[src/rtl/cnt_seg7_scan.sv]
// Two-digit common-anode 7-segment scanner for a 4-bit counter value (0..15).
// Optional build macro LEADING_ZERO_BLANK_EN blanks the tens digit when it is zero.
module cnt_seg7_scan #(
  parameter int SCAN_DIV = 50000
) (
  input  logic       CLK,
  input  logic       RST,
  input  logic [3:0] CNT,
  input  logic       CNT_VLD,
  output logic [6:0] SEG,
  output logic [1:0] DIG
);

  localparam int CW = (SCAN_DIV > 1) ? $clog2(SCAN_DIV) : 1;
  localparam logic [CW-1:0] SCAN_LAST = CW'(SCAN_DIV - 1);

  logic [3:0]    val_q, val_d;
  logic [CW-1:0] scan_cnt_q, scan_cnt_d;
  logic          dig_sel_q, dig_sel_d;
  logic [6:0]    seg_q, seg_d;
  logic [1:0]    dig_q, dig_d;

  logic          tens;
  logic [3:0]    ones;
  logic [3:0]    digit_val;

  function automatic logic [6:0] decode(input logic [3:0] v);
    case (v)
      4'd0:    decode = 7'h40;
      4'd1:    decode = 7'h79;
      4'd2:    decode = 7'h24;
      4'd3:    decode = 7'h30;
      4'd4:    decode = 7'h19;
      4'd5:    decode = 7'h12;
      4'd6:    decode = 7'h02;
      4'd7:    decode = 7'h78;
      4'd8:    decode = 7'h00;
      4'd9:    decode = 7'h10;
      default: decode = 7'h7F;
    endcase
  endfunction

  always_comb begin
    tens      = (val_q >= 4'd10);
    ones      = val_q - (tens ? 4'd10 : 4'd0);
    digit_val = dig_sel_q ? {3'b000, tens} : ones;
  end

  always_comb begin
    val_d      = CNT_VLD ? CNT : val_q;
    scan_cnt_d = scan_cnt_q + 1'b1;
    dig_sel_d  = dig_sel_q;
    if (scan_cnt_q == SCAN_LAST) begin
      scan_cnt_d = '0;
      dig_sel_d  = ~dig_sel_q;
    end
    // Display uses this cycle's digit select and value so DIG and SEG move together.
    dig_d = dig_sel_q ? 2'b01 : 2'b10;
`ifdef LEADING_ZERO_BLANK_EN
    seg_d = (dig_sel_q && !tens) ? 7'h7F : decode(digit_val);
`else
    seg_d = decode(digit_val);
`endif
  end

  always_ff @(posedge CLK) begin
    if (RST) begin
      val_q      <= '0;
      scan_cnt_q <= '0;
      dig_sel_q  <= 1'b0;
      seg_q      <= 7'h7F;
      dig_q      <= 2'b11;
    end else begin
      val_q      <= val_d;
      scan_cnt_q <= scan_cnt_d;
      dig_sel_q  <= dig_sel_d;
      seg_q      <= seg_d;
      dig_q      <= dig_d;
    end
  end

  assign SEG = seg_q;
  assign DIG = dig_q;

endmodule

[config.mk]
export PLATFORM = ihp-sg13g2
export DESIGN_NAME = cnt_seg7_scan
export DESIGN_NICKNAME = d
export VERILOG_FILES = /design/src/rtl/cnt_seg7_scan.sv
export SDC_FILE = /design/constraint.sdc
export NUM_CORES = 1
export LEC_CHECK = 0
export ABC_AREA = 1
export ABC_CLOCK_PERIOD_IN_PS = 1400
export BUFFER_PORTS_ARGS = -buffer_cell sg13g2_buf_2
export CAP_MARGIN = 20
export CORE_ASPECT_RATIO = 0.75
export CORE_MARGIN = 20
export CORE_UTILIZATION = 30
export CTS_BUF_LIST = sg13g2_buf_16
export DETAILED_ROUTE_END_ITERATION = 10
export GPL_ROUTABILITY_DRIVEN = 0
export PLACE_DENSITY = 0.57
export REMOVE_ABC_BUFFERS = 1
export SKIP_LAST_GASP = 1
export SYNTH_ARGS = -nofsm -noshare
export SYNTH_HDL_FRONTEND = slang
export SYNTH_SLANG_ARGS = --single-unit
[constraint.sdc]
create_clock -name CLK -period 1.4 [get_ports CLK]
set_input_delay 0.21 -clock CLK [delete_from_list [all_inputs] [get_ports CLK]]
set_output_delay 0.21 -clock CLK [all_outputs]
set_load 0.005 [all_outputs]
---- Yosys cells after proc, flatten, opt, wreduce, memory -nomap -nowiden ----
Memory sizes are Yosys's and may differ from the RTL's. A register that Yosys moved wholly into a read port is not among the register bits.
Cells that the tools add are included.
operators by class
  $add $sub $neg .......................... 2
  magnitude comparators ................... 1
  equal/unequal tests ..................... 1
  mux-type cells .......................... 3
  bitwise operators ....................... 1
  reduce and logical (&&, ||, !) cells .... 1
operators with widths
  cell                                                              count
  16-bit by 1-bit adder with 16-bit output (second input constant)  1
  16-bit == test (second input constant)                            1
  4-bit 2-to-1 mux                                                  2
  4-bit greater-or-equal comparator (second input constant)         1
  4-bit subtractor                                                  1
  2-bit 2-to-1 mux                                                  1
  2-bit OR reduction                                                1
  1-bit NOT                                                         1
word-level totals
  register bits ........................... 23
  ROM bits ................................ 112
  bits of input ports ..................... 7
  output and inout bits ................... 9
  logic and storage cells ................. 14
  memories ................................ 1
memory list
  memory           depth  width  rd ports  clocked after Yosys merged registers in  wr ports  RTL line  source
  (no name shown)  16     7      1         1                                        0         28        case (v)

---- Logic depth before layout (Yosys ltp) ----
Gate-level depths: netlist of the first run.
  depth after elaboration ................. 4
  gate-level depth with buffers ........... 9
  mapped depth without buffers ............ 9

---- Least setup slack after synthesis of the first run ----
Ideal clock, no wire load.
  kind .................................... register -> register
  start ................................... reg scan_cnt_q[2]
  end ..................................... reg scan_cnt_q[15]
  library setup time ...................... 0.119 ns
  arrival time ............................ 1.206 ns
  data required time ...................... 1.281 ns
  setup slack ............................. 0.075 ns
  stages on the path, launching flop included .. 10
  path buffers ............................ 0
  clock period less this slack ............ 1.325 ns
  cells stage by stage .................... dfrbpq_1 -> inv_8 -> nor3_2 -> nand4_1 -> nor3_2 -> nand4_1 -> nor3_2 -> nand2_2 -> nand2b_2 -> nor2b_2
between the ends
  longest elaborated chain between the ends .. 2
  elaborated cells on any way between the ends .. 3
  those cells by class .................... add/sub: 1; eq/ne: 1; reduce/logical: 1
RTL lines
  item                                                                                              RTL line  source
  from (decl)                                                                                       18        logic [CW-1:0] scan_cnt_q, scan_cnt_d;
  from (signal assigned)                                                                            75        scan_cnt_q <= scan_cnt_d;
  parallel branches: the longest is 2 deep, another holds 16-bit by 1-bit adder with 16-bit output  n/a
Several ways; the timed one is not identified.
A chain may end at the register's enable or synchronous reset.

---- Worst setup path in the final report of the first run ----
Ends and elaborated chain as after synthesis.

==> out/results.tsv, run 1 <==
metric	value	unit
status	complete, no violations	
DP HPWL	2.74	mm
Skew-Pair Late Insertion Delay	0.16	ns
Antenna Nets Post-Route	0	
top cells by count, synth	30 x dfrbpq_1, 25 x nor2_1, 24 x inv_1, 15 x nand2_1, 13 x nor3_1	
number of global-route vias before repair	1034	
Worst Max-Slew Pin Slew	0.302	ns
R2R setup slack	0.12	ns
number of fill cells	504	
total negative slack	0	ns
FMAX	784	MHz
P per Cell Area	767	nW/um^2
top_reg_cell synth	dfrbpq_1	
crit start category	flop	
RSZ-0062 raised after global routing	no	
r2r startpoint	scan_cnt_q[2]	
initial antenna violation count	0	
DRT Metal2 WL	1.91	mm
Synth Cell Area	2470	sq um
Seq/Total Area, Yosys	59.5	%
Final Critical Period	1.28	ns
post-synth top area share	59.5	%
Final Skew	0.00180	ns
Tcrit/Tclk final	91.1	%
most area-hungry cell type in the Yosys netlist	dfrbpq_1	
Metal4 WL	17	microns
die height	119	microns
total CTS buffers	9	
placement row count	20	
Post-CTS Hold Buffers	0	
clk buf depth	2	
I/O pins	16	
DRT iter0 DRCs	25	
num tapcells	0	
headroom to the max-slew limit	87.9	%
Routed WL	3.51	mm
CTS H-tree lvls	3	
# resized after CTS	0	
synthesis-stage register bit count	30	
Worst Hold Class	in -> reg	
routed vias/inst	4.79	
most numerous cell in the Yosys netlist	dfrbpq_1	
DR DRC count	0	
DR vias	1015	
Setup WS post-layout	0.124	ns
Synth area leaders	dfrbpq_1 59%, nor2_1 7.3%, inv_1 5.3%, nor3_1 4.8%, nand2_1 4.4%	
die area	17200	sq um
syn avg cell area	16.4	sq um
max_cap viols	0	
Ys Warns	1	
DR pass1 iterations	4	
CP Capture Type	flop	
Sink Count	30	
CTS tree	done	
Die X	145	microns
final setup fails	0	
Pins Over Slew Limit	0	
wire per inst	16.6	microns
total global routing overflow	0	
Final #Nets	219	
clk root buf	buf_16	
Inserted Diodes	0	
Worst Path Required	1.44	ns
worst min-delay path startpoint	CNT_VLD	
largest net degree at the start of global routing	9	
max-fanout violation count	0	
global-route wire length before repair	5.78	mm
Metal3 Routed Length	1.58	mm
Mapped Cells	151	
share of cells above drive strength 1	15.6	%
kind of critical path	reg -> reg	
core box area	7910	sq um
top layer in use	Metal4	
Critical Path Source	scan_cnt_q[2]	
PortBufs	15	
Reg clk slew, reported paths	0.02	ns
Critical Path Fanout Max	4	
CP arrival	1.31	ns
Netlist cell types	19	
Final Hold Viols	0	
initial core utilization	31.2	%
pre-CTS WS	0.120	ns
leakage	0.304	uW
area delta synth->final	32.8	%
Total Routing Usage GR	3.27	%
hold slack	0.223	ns
Peak VDD IR	6.28	mV
post-CTS setup buffers	0	
-- cell families (layout without fill, tap and decap cells) --
group                  after synthesis  in the layout  share of synthesized area [%]
buffers and inverters               26             58                           6.31
flip-flops                          30             30                           59.5
AND/OR/NAND/NOR                     72             72                           25.3
other                                1             30                          0.294
AO/OA/AOI/OAI                       22             22                           8.66
-- layer usage --
layer / up-vias / global-route usage [%]
Metal1: 608 / -
Metal2: 405 / 8.39
Metal3: 2 / 5.14
Metal4: 0 / 0
Metal5: - / 0
-- stage by stage --
step	power, uW	cell area (sq um)	utilization (%)	cells
global route	2590	3280	41.5	212
floorplan	1250	2670	-	179
finish	2520	3280	41.5	212
global placement	1290	2860	36.2	201
CTS	2540	3280	41.5	212
detailed placement	1290	2860	36.2	201
-- layout make-up --
type                    count  area [sq um]  share of cell area [%]
multi-input cells          94           838                    25.5
repair buffers             22           189                    5.75
inverters                  25           149                    4.53
clock inverters             2          10.9                   0.332
flip-flops and latches     30          1470                    44.8
tie cells                  30           218                    6.63
clock buffers               9           408                    12.4
-- critical path: stages (launching register included) --
cell and delay [ns]:
dfrbpq_1 0.23, inv_8 0.04, nor3_2 0.09, nand4_1 0.16, nor3_2 0.12, nand4_1 0.15, nor3_2 0.16, nand2_2 0.08
nand2b_2 0.04, nor2b_2 0.09
-- placed cells by master, fill, tap and decap left out, drive strengths merged --
| cell | instances |
|---|---|
| nor2 | 25 |
| nor3 | 16 |
| dfrbpq | 30 |
| nand2b | 1 |
| nand3 | 5 |
| nor4 | 2 |
| buf | 31 |
| a21oi | 6 |
| inv | 27 |
| tiehi | 30 |
| o21ai | 12 |
| nor2b | 3 |
| nand2 | 17 |
| nand4 | 3 |
| a21o | 4 |
-- worst paths after layout --
kind	to	cells after the start
setup / recovery	scan_cnt_q[15]	9
hold / removal	val_q[2]	2
hold reg to reg	scan_cnt_q[0]	1
setup reg to reg	scan_cnt_q[15]	9
-- state kept, by name, summed over array words and instances (netlist names) --
signal      flops
SEG             7
DIG             2
scan_cnt_q     16
dig_sel_q       1
val_q           4
-- report_power, final --
part	internal, uW	total (uW)	switching [uW]
logic	34.3	86.6	52.3
clock network	935	1240	300
registers	1190	1200	11.2
total	2150	2520	364
Note: power is estimated with default switching activity, not from simulation.
==> inputs of run 2 (changes only) <==
CORE_UTILIZATION = 45   (was 30)
PLACE_DENSITY = 0.76   (was 0.57)
==> run 2 against run 1 <==
  * Maximum frequency shrank 5.3%
  * Count of clock-buffer cells in the layout is the same
  * Largest cell class unchanged
  * Die area down 24%
  * Largest power group unchanged
  * Critical path type unchanged
  * Cell area rose by 0.22%
  * Flip-flop and latch count unchanged
==> out/results.tsv, run 2 (same netlist as run 1, synthesis figures left out) <==
metric	value	unit
status	complete, no violations	
DR pass1 iterations	4	
number of global-route vias before repair	1113	
largest net degree at the start of global routing	9	
CP Capture Type	flop	
global-route wire length before repair	6.36	mm
placement row count	16	
DR DRC count	0	
Slowest-stage cell, CP	dfrbpq_1	
Final Skew	0.00168	ns
P per Cell Area	768	nW/um^2
Post-CTS Hold Buffers	0	
Skew-Pair Late Insertion Delay	0.16	ns
FMAX	742	MHz
die height	104	microns
area delta synth->final	33.1	%
total negative slack	0	ns
final setup fails	0	
Inserted Diodes	0	
Antenna Nets Post-Route	0	
I/O pins	16	
clk buf depth	2	
Worst Path Required	1.44	ns
Final Hold Viols	0	
num tapcells	0	
clk root buf	buf_16	
cell mode on critical path	nor3_2	
DP HPWL	2.82	mm
die area	13100	sq um
DRT iter0 DRCs	49	
worst hold endpoint	val_q[0]	
Worst Max-Slew Pin Slew	0.343	ns
CTS tree	done	
Setup WS post-layout	0.0524	ns
R2R depth	9	
r2r startpoint	scan_cnt_q[0]	
critical path's largest stage delay	0.19	ns
max-fanout violation count	0	
Top reg by flops	scan_cnt_q	
total global routing overflow	0	
routed vias/inst	5.19	
core box area	5140	sq um
worst min-delay path startpoint	CNT_VLD	
Worst Hold Class	in -> reg	
Total Routing Usage GR	4.47	%
fin cells	213	
cells along the critical path	nand2_2, nor3_2, nand4_1, nor3_2, nand4_1, nor3_2, nand3_1, nand2_1, nor2b_2	
Final #Nets	220	
pre-CTS WS	0.0537	ns
reg2reg end	scan_cnt_q[15]	
Routed WL	3.72	mm
commonest non-fill, non-tap cell in the layout	tiehi	
Final Critical Period	1.35	ns
Critical Path Fanout Max	4	
DR vias	1105	
Reg clk slew, reported paths	0.02	ns
DP Cell Count	200	
max reg flops	16	
RSZ-0062 raised after global routing	yes	
CP arrival	1.39	ns
Die X	126	microns
share of cells above drive strength 1	15.5	%
total CTS buffers	9	
PortBufs	15	
Pins Over Slew Limit	0	
Sink Count	30	
Peak VDD IR	3.42	mV
kind of critical path	reg -> reg	
CP bufs+invs	0	
leakage	0.140	uW
max_cap viols	0	
headroom to the max-slew limit	86.3	%
cell family with most CP delay	simple AND/OR/NAND/NOR gates	
wire per inst	17.5	microns
initial core utilization	48.1	%
Hold Crit Depth	2	
initial antenna violation count	0	
Tcrit/Tclk final	96.3	%
R2R setup slack	0.05	ns
most frequent cells in the layout	30 x tiehi, 29 x dfrbpq_1, 26 x inv_1	
crit start category	flop	
CTS H-tree lvls	3	
run 2: cell types whose count changed in the layout (fill, tap and decap cells not counted):
cell	previous run	this run
dfrbpq_1	30	29
buf_1	6	8
dfrbpq_2	0	1
buf_2	16	15
run 2: layer usage:
| layer | global-route usage (%) | vias up | wire length, microns |
|---|---|---|---|
| Metal5 | 0 | - | 3 |
| Metal3 | 6.76 | 33 | 1540 |
| Metal1 | - | 608 | - |
| Metal2 | 11.6 | 462 | 2030 |
| Metal4 | 0.146 | 2 | 150 |
run 2: per-stage QoR:
stage / total power [uW] / instance area [sq um] / utilization, % / hold slack, ns
after CTS: 2550 / 3270 / 63.7 / 0.212
final: 2520 / 3290 / 64.0 / 0.221
after floorplan: 1250 / 2670 / - / 0.258
after detailed placement: 1290 / 2850 / 55.5 / 0.273
after global placement: 1290 / 2850 / 55.5 / 0.268
after global routing: 2600 / 3290 / 64.0 / 0.223
run 2: final cells by class:
| class | count | area [sq um] |
|---|---|---|
| multi-input combinational | 94 | 838 |
| clock buffer | 9 | 408 |
| clock inverter | 2 | 10.9 |
| tie | 30 | 218 |
| timing repair buffer | 23 | 194 |
| inverter | 25 | 149 |
| fill | 247 | 1850 |
| sequential | 30 | 1470 |
run 2: worst reg2reg max path, stage by stage (launching register included):
cell and delay (ns):
dfrbpq_1 0.19, nand2_2 0.07, nor3_2 0.12, nand4_1 0.18, nor3_2 0.12, nand4_1 0.15
nor3_2 0.17, nand3_1 0.12, nand2_1 0.07, nor2b_2 0.03
run 2: how the worst max path moves through the flow:
stage / start / to / slack, ns / cells after the start
6_report: scan_cnt_q[0] / scan_cnt_q[15] / 0.05 / 9
5_1_grt: scan_cnt_q[0] / scan_cnt_q[15] / -0.07 / 9
4_1_cts: scan_cnt_q[2] / scan_cnt_q[15] / 0.05 / 9
3_5_place_dp: scan_cnt_q[2] / scan_cnt_q[15] / 0.05 / 9
3_3_place_gp: scan_cnt_q[2] / scan_cnt_q[15] / 0.13 / 9
2_1_floorplan: scan_cnt_q[2] / scan_cnt_q[15] / 0.07 / 9
run 2: repair_timing:
item / in CTS / in global routing
gates resized for setup: 0 / 1
setup buffers: 0 / 2
setup endpoints to repair: 0 / 3
run 2: power by group:
part / internal, uW / switching, uW
registers: 1190 / 10.6
logic: 34.0 / 55.6
clock network: 935 / 304
total: 2150 / 370
